**config.mk**
```make
export PLATFORM = asap7
export DESIGN_NAME = usb_bus_master
export DESIGN_NICKNAME = d
export VERILOG_FILES = /design/src/rtl/usb_bus_master.sv
export SDC_FILE = /design/constraint.sdc
export NUM_CORES = 1
export LEC_CHECK = 0
export BUFFER_PORTS_ARGS = -buffer_cell BUFx2_ASAP7_75t_R
export CORE_ASPECT_RATIO = 0.8
export CORE_MARGIN = 1
export CORE_UTILIZATION = 33
export CORNER = TC
export CTS_CLUSTER_SIZE = 12
export DETAILED_ROUTE_END_ITERATION = 12
export GPL_ROUTABILITY_DRIVEN = 0
export PLACE_DENSITY = 0.65
export SLEW_MARGIN = 25
export SYNTH_ARGS = -nofsm -noshare
export SYNTH_HDL_FRONTEND = slang
export SYNTH_SLANG_ARGS = --single-unit
```
**constraint.sdc**
```tcl
# times in ps, capacitances in fF
create_clock -name FCLK -period 300 [get_ports FCLK]
set_input_delay 90 -clock FCLK [delete_from_list [all_inputs] [get_ports FCLK]]
set_output_delay 90 -clock FCLK [all_outputs]
set_load 1 [all_outputs]
```
**src/rtl/usb_bus_master.sv**
```systemverilog
// Strobe-bus master: turns read/write commands into RD_B/WR_B/address/data cycles
// with programmable setup, strobe and hold lengths. Define USB_BUS_MASTER_BURST_EN to honour CMD_LEN.
module usb_bus_master #(
  parameter int               ADD_W      = 16,
  parameter int               DATA_W     = 8,
  parameter int               LEN_W      = 8,
  parameter logic [ADD_W-1:0] ADD_OFFSET = ADD_W'('h4000),
  parameter int               SETUP_CYC  = 1,
  parameter int               STROBE_CYC = 2,
  parameter int               HOLD_CYC   = 1
) (
  input  logic              FCLK,
  input  logic              RST_B,
  input  logic              CMD_VALID,
  output logic              CMD_READY,
  input  logic              CMD_WR,
  input  logic [ADD_W-1:0]  CMD_ADD,
  input  logic [DATA_W-1:0] CMD_DATA,
  input  logic [LEN_W-1:0]  CMD_LEN,
  output logic              RSP_VALID,
  output logic [DATA_W-1:0] RSP_DATA,
  output logic              RSP_LAST,
  output logic [ADD_W-1:0]  BUS_ADD,
  output logic [DATA_W-1:0] BUS_DATA_OUT,
  output logic              BUS_DATA_OE,
  input  logic [DATA_W-1:0] BUS_DATA_IN,
  output logic              RD_B,
  output logic              WR_B
);

  localparam int CYC_MAX = (SETUP_CYC > STROBE_CYC)
                         ? ((SETUP_CYC > HOLD_CYC) ? SETUP_CYC : HOLD_CYC)
                         : ((STROBE_CYC > HOLD_CYC) ? STROBE_CYC : HOLD_CYC);
  localparam int CYC_W   = (CYC_MAX > 1) ? $clog2(CYC_MAX) : 1;

  typedef enum logic [1:0] {
    S_IDLE,
    S_SETUP,
    S_STROBE,
    S_HOLD
  } state_t;

  state_t             state_q, state_d;
  logic [CYC_W-1:0]   cyc_q, cyc_d;
  logic               wr_q, wr_d;
  logic               cmd_ready_q, cmd_ready_d;
  logic               rsp_valid_q, rsp_valid_d;
  logic [DATA_W-1:0]  rsp_data_q, rsp_data_d;
  logic               rsp_last_q, rsp_last_d;
  logic [ADD_W-1:0]   bus_add_q, bus_add_d;
  logic [DATA_W-1:0]  bus_data_out_q, bus_data_out_d;
  logic               bus_data_oe_q, bus_data_oe_d;
  logic               rd_b_q, rd_b_d;
  logic               wr_b_q, wr_b_d;
  logic               last_word;

`ifdef USB_BUS_MASTER_BURST_EN
  logic [LEN_W-1:0]   words_q, words_d;
  logic [LEN_W-1:0]   cmd_words;

  // A zero length still moves one word.
  assign cmd_words = (CMD_LEN == '0) ? LEN_W'(1) : CMD_LEN;
  assign last_word = (words_q == LEN_W'(1));
`else
  logic               unused_len;

  assign unused_len = ^CMD_LEN;
  assign last_word  = 1'b1;
`endif

  always_comb begin
    state_d        = state_q;
    cyc_d          = cyc_q;
    wr_d           = wr_q;
    cmd_ready_d    = cmd_ready_q;
    rsp_valid_d    = 1'b0;
    rsp_data_d     = rsp_data_q;
    rsp_last_d     = 1'b0;
    bus_add_d      = bus_add_q;
    bus_data_out_d = bus_data_out_q;
    bus_data_oe_d  = bus_data_oe_q;
    rd_b_d         = rd_b_q;
    wr_b_d         = wr_b_q;
`ifdef USB_BUS_MASTER_BURST_EN
    words_d        = words_q;
`endif

    unique case (state_q)
      S_IDLE: begin
        // READY rises on the first edge out of reset and stays up while idle.
        cmd_ready_d = 1'b1;
        if (cmd_ready_q && CMD_VALID) begin
          bus_add_d      = CMD_ADD + ADD_OFFSET;
          bus_data_out_d = CMD_DATA;
          bus_data_oe_d  = CMD_WR;
          wr_d           = CMD_WR;
          cmd_ready_d    = 1'b0;
          cyc_d          = CYC_W'(SETUP_CYC - 1);
          state_d        = S_SETUP;
`ifdef USB_BUS_MASTER_BURST_EN
          words_d        = cmd_words;
`endif
        end
      end

      S_SETUP: begin
        if (cyc_q == '0) begin
          cyc_d   = CYC_W'(STROBE_CYC - 1);
          state_d = S_STROBE;
          if (wr_q) wr_b_d = 1'b0;
          else      rd_b_d = 1'b0;
        end else begin
          cyc_d = cyc_q - CYC_W'(1);
        end
      end

      S_STROBE: begin
        if (cyc_q == '0) begin
          rd_b_d  = 1'b1;
          wr_b_d  = 1'b1;
          cyc_d   = CYC_W'(HOLD_CYC - 1);
          state_d = S_HOLD;
          // Read data is sampled on the same edge the strobe rises.
          if (!wr_q) begin
            rsp_data_d  = BUS_DATA_IN;
            rsp_valid_d = 1'b1;
            rsp_last_d  = last_word;
          end
        end else begin
          cyc_d = cyc_q - CYC_W'(1);
        end
      end

      S_HOLD: begin
        if (cyc_q == '0) begin
`ifdef USB_BUS_MASTER_BURST_EN
          if (!last_word) begin
            words_d   = words_q - LEN_W'(1);
            bus_add_d = bus_add_q + ADD_W'(1);
            cyc_d     = CYC_W'(SETUP_CYC - 1);
            state_d   = S_SETUP;
          end else begin
            bus_data_oe_d = 1'b0;
            cmd_ready_d   = 1'b1;
            state_d       = S_IDLE;
          end
`else
          bus_data_oe_d = 1'b0;
          cmd_ready_d   = 1'b1;
          state_d       = S_IDLE;
`endif
        end else begin
          cyc_d = cyc_q - CYC_W'(1);
        end
      end

      default: begin
        state_d = S_IDLE;
      end
    endcase
  end

  always_ff @(posedge FCLK or negedge RST_B) begin
    if (!RST_B) begin
      state_q        <= S_IDLE;
      cyc_q          <= '0;
      wr_q           <= 1'b0;
      cmd_ready_q    <= 1'b0;
      rsp_valid_q    <= 1'b0;
      rsp_data_q     <= '0;
      rsp_last_q     <= 1'b0;
      bus_add_q      <= '0;
      bus_data_out_q <= '0;
      bus_data_oe_q  <= 1'b0;
      rd_b_q         <= 1'b1;
      wr_b_q         <= 1'b1;
`ifdef USB_BUS_MASTER_BURST_EN
      words_q        <= '0;
`endif
    end else begin
      state_q        <= state_d;
      cyc_q          <= cyc_d;
      wr_q           <= wr_d;
      cmd_ready_q    <= cmd_ready_d;
      rsp_valid_q    <= rsp_valid_d;
      rsp_data_q     <= rsp_data_d;
      rsp_last_q     <= rsp_last_d;
      bus_add_q      <= bus_add_d;
      bus_data_out_q <= bus_data_out_d;
      bus_data_oe_q  <= bus_data_oe_d;
      rd_b_q         <= rd_b_d;
      wr_b_q         <= wr_b_d;
`ifdef USB_BUS_MASTER_BURST_EN
      words_q        <= words_d;
`endif
    end
  end

  assign CMD_READY    = cmd_ready_q;
  assign RSP_VALID    = rsp_valid_q;
  assign RSP_DATA     = rsp_data_q;
  assign RSP_LAST     = rsp_last_q;
  assign BUS_ADD      = bus_add_q;
  assign BUS_DATA_OUT = bus_data_out_q;
  assign BUS_DATA_OE  = bus_data_oe_q;
  assign RD_B         = rd_b_q;
  assign WR_B         = wr_b_q;

endmodule

```
==> flow_metrics.env, run 1 <==
export IMPL_grt_usage=0.0522
export IMPL_fin_total_pwr_mw=0.747
export IMPL_final_max_slew_viol_count=0
export IMPL_use_m2=0.116
export IMPL_yosysSeqAreaShare=0.563
export IMPL_tns_ps=0
export IMPL_grt_busiest_layer="M2"
export IMPL_hold_path_class="in2async"
export IMPL_grt_use_m3=0.0911
export IMPL_final_layout_size_suffix_gt1_frac=0.445
export IMPL_cp_max_fo=5
export IMPL_insertion_delay_ps=53
export IMPL_cts_tree="done"
export IMPL_synthesis_instances=179
export IMPL_grtUsagem4=0.0350
export IMPL_cp_required_ps=210
export IMPL_start_kind="flip-flop"
export IMPL_core_um2=82.2
export IMPL_finalInstanceArea_um2=36.7
export IMPL_cp_end_kind="output port"
export IMPL_critical_path_class="reg2out"
export IMPL_fin_cells=359
export IMPL_cts_max_path_buffers=2
export IMPL_nets=342
export IMPL_synth_area_um2=27.6
export IMPL_dpl_cell_area_um2=36.0
export IMPL_via_per_inst=5.19
export IMPL_clockRootBuffer="BUFx2"
export IMPL_start_util=0.336
export IMPL_cts_buffers_inserted=5
export IMPL_cts_sinks=41
export IMPL_grt_overflow=0
export IMPL_max_cap_viol_count=0
export IMPL_p_leak_nw=25.1
export IMPL_first_iter_violations=61
export IMPL_yosys_warnings=1
export IMPL_max_stage_delay_ps=88
export IMPL_postCtsHoldBufs=0
export IMPL_grt_start_max_net_pins=28
export IMPL_first_global_vias=1863
export IMPL_min_period_ps=270
export IMPL_ys_types=26
export IMPL_dp_cells=351
export IMPL_min_period_over_period=0.899
export IMPL_irDropWorstVdd_mv=5.07
export IMPL_synth_comb_area_leader="simple AND/OR/NAND/NOR gates"
export IMPL_ctsHtreeMaxLevel=2
export IMPL_synth_fa_ha_area_frac=0
export IMPL_dp_hpwl_um=412
export IMPL_max_freq_mhz=3710
export IMPL_rsz0062_at_grt="no"
export IMPL_synth_area_per_cell_um2=0.154
export IMPL_status="completed"
export IMPL_clkTransAtPathRegs_ps=37
export IMPL_dieArea_um2=124
export IMPL_yosys_area_share_simple=0.158
export IMPL_setup_viol=0
export IMPL_hold_viol_final=0
export IMPL_routedWlPerCell_um=1.43
export IMPL_final_antenna_net_count=0
export IMPL_cts_setup_buffers=0
export IMPL_diodes=0
export IMPL_grt_pass1_wl_um=826
export IMPL_area_growth_pct=32.8
export IMPL_pwr_density_cell_nw_per_um2=20400
export IMPL_dieHeight_um=10.2
export IMPL_ys_ff_latch=41
export IMPL_io_buffers=73
export IMPL_firstDrtPassIters=2
export IMPL_synth_xor_xnor_area_share=0.0116
export IMPL_slowest_stage="DFFASRHQNx1"
export IMPL_synth_compound_area_share=0.158
export IMPL_post_cts_resize_count=0
export IMPL_worstMarginPinSlew_ps=125
export IMPL_worstPathCellList="INVx4 > BUFx2"
export IMPL_finClkSkew_ps=5.38
export IMPL_drc=0
export IMPL_vias=1863
export IMPL_ios=82
export IMPL_critPathArrivalTime_ps=180
export IMPL_slew_headroom=0.610
export IMPL_row_count=30
export IMPL_wirelength_um=515
export IMPL_die_x_um=12.2
[critical path, delay by kind of cell, from the launching register on]
family	cells	cell delay [ps]
flip-flops	1	88
buffers and inverters	2	37
[cell usage after synthesis]
master | number | share of area
BUFx2 | 3 | 0.0079
INVx4 | 1 | 0.0032
DFFASRHQNx1 | 41 | 0.56
AOI22x1 | 2 | 0.011
NAND2x1 | 5 | 0.016
AOI211x1 | 1 | 0.0063
INVx1 | 37 | 0.059
OR2x2 | 1 | 0.0032
AOI21x1 | 2 | 0.0084
INVx3 | 1 | 0.0026
AO21x2 | 11 | 0.041
AND3x1 | 1 | 0.0032
NOR2x1 | 9 | 0.029
TIEHIx1 | 1 | 0.0016
OA21x2 | 4 | 0.015
AND4x1 | 2 | 0.0074
XNOR2x2 | 2 | 0.012
BUFx3 | 1 | 0.0032
BUFx6f | 2 | 0.011
BUFx12f | 2 | 0.019
AO21x1 | 23 | 0.073
AND2x4 | 10 | 0.053
AO22x1 | 1 | 0.0048
AND2x2 | 14 | 0.044
INVx2 | 1 | 0.0021
OR3x1 | 1 | 0.0032
[flip-flops by register name (all words and copies together) (netlist names)]
name	cells
RSP_LAST	1
RSP_DATA	8
CMD_READY	1
BUS_ADD	16
state_q	2
wr_q	1
RD_B	1
cyc_q	1
BUS_DATA_OE	1
WR_B	1
BUS_DATA_OUT	8
[layout by cell type, fill, tap and decap left out, types with 4 or more instances in the layout]
| cell type | n |
|---|---|
| NOR2x1 | 9 |
| DFFASRHQNx1 | 41 |
| OA21x2 | 4 |
| INVx1 | 37 |
| AO21x1 | 23 |
| BUFx2 | 79 |
| AO21x2 | 11 |
| NAND2x1 | 5 |
| AND2x4 | 10 |
| TIEHIx1 | 41 |
| BUFx3 | 6 |
| AND2x2 | 14 |
[cell families (layout without fill, tap and decap cells)]
group / count (synthesis) / count (layout)
AO/OA/AOI/OAI: 44 / 44
XOR/XNOR: 2 / 2
buffers and inverters: 48 / 128
flip-flops: 41 / 41
other: 1 / 41
AND/OR/NAND/NOR: 43 / 43
[final cells by class]
type,instances,area (µm²)
well taps,60,1.75
fillers,445,45.6
clock buffers,7,0.612
clock inverters,1,0.0729
inverters,40,1.84
flip-flops and latches,41,15.5
tie cells,41,1.79
multi-input cells,89,9.07
repair buffers,80,5.99
[report_power, final]
| group | internal, mW | switching, mW |
|---|---|---|
| clock | 0.0328 | 0.0512 |
| combinational | 0.191 | 0.163 |
| sequential | 0.265 | 0.0438 |
| total | 0.489 | 0.258 |
[path summary, 6_finish.rpt]
| kind | end | from | slack (ps) | cells past startpoint |
|---|---|---|---|---|
| min in group FCLK | RSP_DATA[7] | BUS_DATA_IN[7] | 50 | 2 |
| worst max register to register | BUS_DATA_OUT[3] | CMD_READY | 58 | 5 |
| worst max-delay path | CMD_READY | CMD_READY | 30 | 2 |
| worst min-delay path | BUS_ADD[12] | RST_B | 49 | 1 |
| worst min register to register | RD_B | RD_B | 59 | 1 |
| max in group asynchronous | BUS_DATA_OUT[1] | RST_B | 171 | 2 |
[through the flow]
stage	hold slack [ps]	utilization	setup WS (ps)
2_1_floorplan	58.5	-	76.5
3_3_place_gp	60.6	0.438	49.7
3_5_place_dp	61.3	0.438	49.1
4_1_cts	48.8	0.446	28.2
5_1_grt	45.3	0.446	22.6
6_report	48.7	0.446	30.4
[metal layers]
| metal | wire, µm | share of wire | vias up |
|---|---|---|---|
| M1 | - | - | 738 |
| M2 | 202 | 0.39 | 985 |
| M3 | 210 | 0.41 | 114 |
| M4 | 78 | 0.15 | 26 |
| M5 | 23 | 0.045 | 0 |
| M6 | 0 | 0 | 0 |
| M7 | 0 | 0 | - |
Note: power is estimated with default switching activity, not from simulation.
==> inputs of run 2 (changes only) <==
CAP_MARGIN = 20   (was not set)
CTS_CLUSTER_SIZE = 10   (was 12)
REMOVE_ABC_BUFFERS = 1   (was not set)
==> flow_metrics.env, run 2 (synthesis gave the netlist of run 1 again) <==
export IMPL_pwr_density_cell_nw_per_um2=20400
export IMPL_cp_max_fo=5
export IMPL_clockRootBuffer="BUFx2"
export IMPL_first_iter_violations=27
export IMPL_first_global_vias=1969
export IMPL_cp_required_ps=210
export IMPL_final_common_cell="BUFx2"
export IMPL_postCtsHoldBufs=0
export IMPL_path_depth=2
export IMPL_vias=1907
export IMPL_slowest_stage="DFFASRHQNx1"
export IMPL_ctsHtreeMaxLevel=2
export IMPL_multi_input_area_um2=9.07
export IMPL_cts_sinks=41
export IMPL_routedWlPerCell_um=1.47
export IMPL_ios=82
export IMPL_p_leak_nw=25.0
export IMPL_rsz0062_at_grt="no"
export IMPL_core_um2=82.2
export IMPL_start_util=0.336
export IMPL_diodes=0
export IMPL_fin_total_pwr_mw=0.745
export IMPL_min_period_over_period=0.892
export IMPL_finClkSkew_ps=5.88
export IMPL_max_freq_mhz=3740
export IMPL_hold_viol_final=0
export IMPL_cts_setup_buffers=0
export IMPL_cts_tree="done"
export IMPL_slew_headroom=0.655
export IMPL_row_count=30
export IMPL_dp_hpwl_um=400
export IMPL_irDropWorstVdd_mv=4.02
export IMPL_place_ws_ps=40.1
export IMPL_crit_end="CMD_READY"
export IMPL_hold_path_class="in2async"
export IMPL_r2r_end="BUS_DATA_OUT[4]"
export IMPL_post_cts_resize_count=0
export IMPL_final_cell_mix="BUFx2, DFFASRHQNx1, TIEHIx1"
export IMPL_io_buffers=73
export IMPL_crit_start="CMD_READY"
export IMPL_worstMarginPinSlew_ps=110
export IMPL_r2r_setup_slack_ps=48
export IMPL_grt_start_max_net_pins=29
export IMPL_setup_viol=0
export IMPL_fin_cells=356
export IMPL_tns_ps=0
export IMPL_critPathBufInv=2
export IMPL_largest_reg_flops=16
export IMPL_cp_end_kind="output port"
export IMPL_min_period_ps=268
export IMPL_cts_max_path_buffers=2
export IMPL_cts_buffers_inserted=5
export IMPL_clkTransAtPathRegs_ps=36
export IMPL_dieHeight_um=10.2
export IMPL_grt_overflow=0
export IMPL_critPathArrivalTime_ps=178
export IMPL_grt_pass1_wl_um=860
export IMPL_seqCellArea_um2=15.5
export IMPL_via_per_inst=5.36
export IMPL_final_layout_size_suffix_gt1_frac=0.439
export IMPL_max_cap_viol_count=0
export IMPL_fillCellCount=449
export IMPL_firstDrtPassIters=2
export IMPL_final_antenna_net_count=0
export IMPL_drc=0
export IMPL_r2r_cells=4
export IMPL_nets=340
export IMPL_r2r_start="state_q[1]"
export IMPL_area_growth_pct=32.2
export IMPL_worstPathCellList="INVx4 > BUFx2"
export IMPL_dp_cells=349
export IMPL_start_kind="flip-flop"
export IMPL_grt_usage=0.0544
export IMPL_cpLargestDelayFamily="flip-flops"
export IMPL_setup_slack_ps=32.3
export IMPL_status="completed"
export IMPL_dieArea_um2=124
export IMPL_wirelength_um=525
export IMPL_insertion_delay_ps=53
export IMPL_critical_path_class="reg2out"
export IMPL_max_stage_delay_ps=88
export IMPL_die_x_um=12.2
export IMPL_final_max_slew_viol_count=0
[run 2: worst min path at each step]
stage,endpoint,cells after the start
after floorplan,RD_B,1
after global placement,RD_B,1
after detailed placement,WR_B,1
after CTS,BUS_ADD[14],1
after global routing,RSP_DATA[6],2
final,BUS_ADD[14],1
[run 2: layout make-up]
cell class	count	share of cell area
clock buffers	6	0.0156
well taps	60	0.0479
tie cells	41	0.0491
repair buffers	78	0.161
multi-input cells	89	0.248
clock inverters	1	0.00200
inverters	40	0.0503
flip-flops and latches	41	0.426
[run 2: metrics by stage]
stage / util / instance area [µm²] / hold slack [ps]
2_1_floorplan: - / 28.2 / 58.5
3_3_place_gp: 0.436 / 35.9 / 61.1
3_5_place_dp: 0.436 / 35.9 / 62.2
4_1_cts: 0.444 / 36.5 / 44.8
5_1_grt: 0.444 / 36.5 / 43.6
6_report: 0.444 / 36.5 / 44.3
[run 2: power breakdown]
group          internal, mW  switching (mW)
registers             0.265          0.0438
logic                 0.189           0.163
clock network        0.0324          0.0512
total                 0.487           0.258
[run 2: worst register-to-register path, stage delays in order (launching register included)]
cell         delay (ps)
DFFASRHQNx1          91
NAND2x1              32
OR3x1                44
BUFx3                40
AO21x2               29
[run 2: layer usage]
metal	wire length (µm)	track usage	vias to the layer above
M5	33	0.0207	0
M4	59	0.0257	45
M2	202	0.120	1019
M6	0	0	0
M7	0	0	-
M3	229	0.102	110
M1	-	-	733
==> inputs of run 3 (changes only) <==
CORE_ASPECT_RATIO = not set   (was 0.8)
SLEW_MARGIN = not set   (was 25)
==> flow_metrics.env, run 3 (synthesis gave the netlist of run 1 again) <==
export IMPL_status="completed"
export IMPL_post_cts_resize_count=0
export IMPL_clockRootBuffer="BUFx2"
export IMPL_nets=342
export IMPL_min_period_over_period=0.888
export IMPL_largest_reg_flops=16
export IMPL_grt_start_max_net_pins=24
export IMPL_final_antenna_net_count=0
export IMPL_finClkSkew_ps=4.56
export IMPL_first_global_vias=1957
export IMPL_vias=1874
export IMPL_cts_sinks=41
export IMPL_diodes=0
export IMPL_first_iter_violations=26
export IMPL_die_x_um=11.1
export IMPL_min_period_ps=266
export IMPL_wl_m2_um=177
export IMPL_place_ws_ps=37.4
export IMPL_ctsHtreeMaxLevel=2
export IMPL_rsz0062_at_grt="no"
export IMPL_p_clk_frac=0.111
export IMPL_dp_hpwl_um=396
export IMPL_cp_end_kind="output port"
export IMPL_final_common_cell="BUFx2"
export IMPL_fillCellCount=457
export IMPL_worstMarginPinSlew_ps=99.5
export IMPL_hold_viol_final=0
export IMPL_cts_setup_buffers=0
export IMPL_swShare=0.342
export IMPL_start_kind="flip-flop"
export IMPL_area_growth_pct=33.0
export IMPL_pwr_density_cell_nw_per_um2=20200
export IMPL_drc=0
export IMPL_via_per_inst=5.15
export IMPL_core_um2=80.8
export IMPL_routed_wl_m4_um=58
export IMPL_dr_wl_m3_um=230
export IMPL_hold_path_class="in2async"
export IMPL_setup_slack_ps=33.7
export IMPL_cts_tree="done"
export IMPL_p_leak_nw=25.0
export IMPL_clkTransAtPathRegs_ps=37
export IMPL_final_cell_mix="BUFx2, DFFASRHQNx1, TIEHIx1"
export IMPL_finalInstanceArea_um2=36.7
export IMPL_insertion_delay_ps=52
export IMPL_postCtsHoldBufs=0
export IMPL_fin_total_pwr_mw=0.744
export IMPL_cp_max_fo=5
export IMPL_firstDrtPassIters=2
export IMPL_wirelength_um=502
export IMPL_p_switching_mw=0.254
export IMPL_grt_overflow=0
export IMPL_ios=82
export IMPL_p_comb_frac=0.478
export IMPL_final_layout_size_suffix_gt1_frac=0.443
export IMPL_row_count=33
export IMPL_p_seq_frac=0.411
export IMPL_dieHeight_um=11.1
export IMPL_cts_max_path_buffers=2
export IMPL_critical_path_class="reg2out"
export IMPL_critPathArrivalTime_ps=176
export IMPL_tns_ps=0
export IMPL_grt_usage=0.0528
export IMPL_max_freq_mhz=3750
export IMPL_cp_required_ps=210
export IMPL_slew_headroom=0.689
export IMPL_cts_buffers_inserted=5
export IMPL_irDropWorstVdd_mv=3.87
export IMPL_grt_pass1_wl_um=840
export IMPL_final_max_slew_viol_count=0
export IMPL_io_buffers=73
export IMPL_dpl_cell_area_um2=36.1
export IMPL_dieArea_um2=124
export IMPL_start_util=0.342
export IMPL_setup_viol=0
export IMPL_p_int_mw=0.489
export IMPL_routedWlPerCell_um=1.38
export IMPL_max_cap_viol_count=0
==> run 3: changes by cell type in the layout (fill, tap and decap cells not counted) <==
cell | before | now
BUFx3 | 3 | 7
BUFx6f | 2 | 0
==> run 3: critical path, cell delays in order, from the launching register on <==
cell         delay, ps
DFFASRHQNx1         87
INVx4               15
BUFx2               21
==> run 3: metrics by stage <==
step,instances,util,hold slack (ps)
after floorplan,211,-,58.5
after global placement,357,0.447,60.8
after detailed placement,357,0.447,61.4
after CTS,364,0.455,42.3
after global routing,364,0.455,39.9
final,364,0.455,41.4
==> run 3: per-layer routing <==
layer / share of wire / global-route usage
M2: 0.35 / 0.0984
M3: 0.46 / 0.105
M4: 0.12 / 0.0314
M5: 0.070 / 0.0248
M6: 0 / 0
M7: 0 / 0
==> run 3: power groups by stage <==
stage	Sequential [mW]	Combinational, mW	Clock, mW
after floorplan	0.310	0.238	0
after global placement	0.310	0.359	0
after global routing	0.309	0.380	0.0909
after detailed placement	0.312	0.360	0
final	0.305	0.355	0.0829
after CTS	0.306	0.362	0.0855
==> run 3: path summary, 6_finish.rpt <==
check	from	cells past startpoint	to	slack [ps]
hold / removal	RST_B	1	wr_q	41
hold reg to reg	RD_B	1	RD_B	59
min in group FCLK	BUS_DATA_IN[4]	2	RSP_DATA[4]	50
max in group asynchronous	RST_B	2	BUS_ADD[2]	165
setup / recovery	CMD_READY	2	CMD_READY	34
setup reg to reg	CMD_READY	5	BUS_ADD[11]	51
==> run 3: area by class of cell <==
| cell class | instances | area [µm²] | area share |
|---|---|---|---|
| repair buffers | 80 | 5.93 | 0.162 |
| multi-input cells | 89 | 9.07 | 0.247 |
| inverters | 40 | 1.84 | 0.0500 |
| clock inverters | 1 | 0.0729 | 0.00198 |
| clock buffers | 6 | 0.569 | 0.0155 |
| well taps | 66 | 1.92 | 0.0524 |
| tie cells | 41 | 1.79 | 0.0488 |
| flip-flops and latches | 41 | 15.5 | 0.423 |
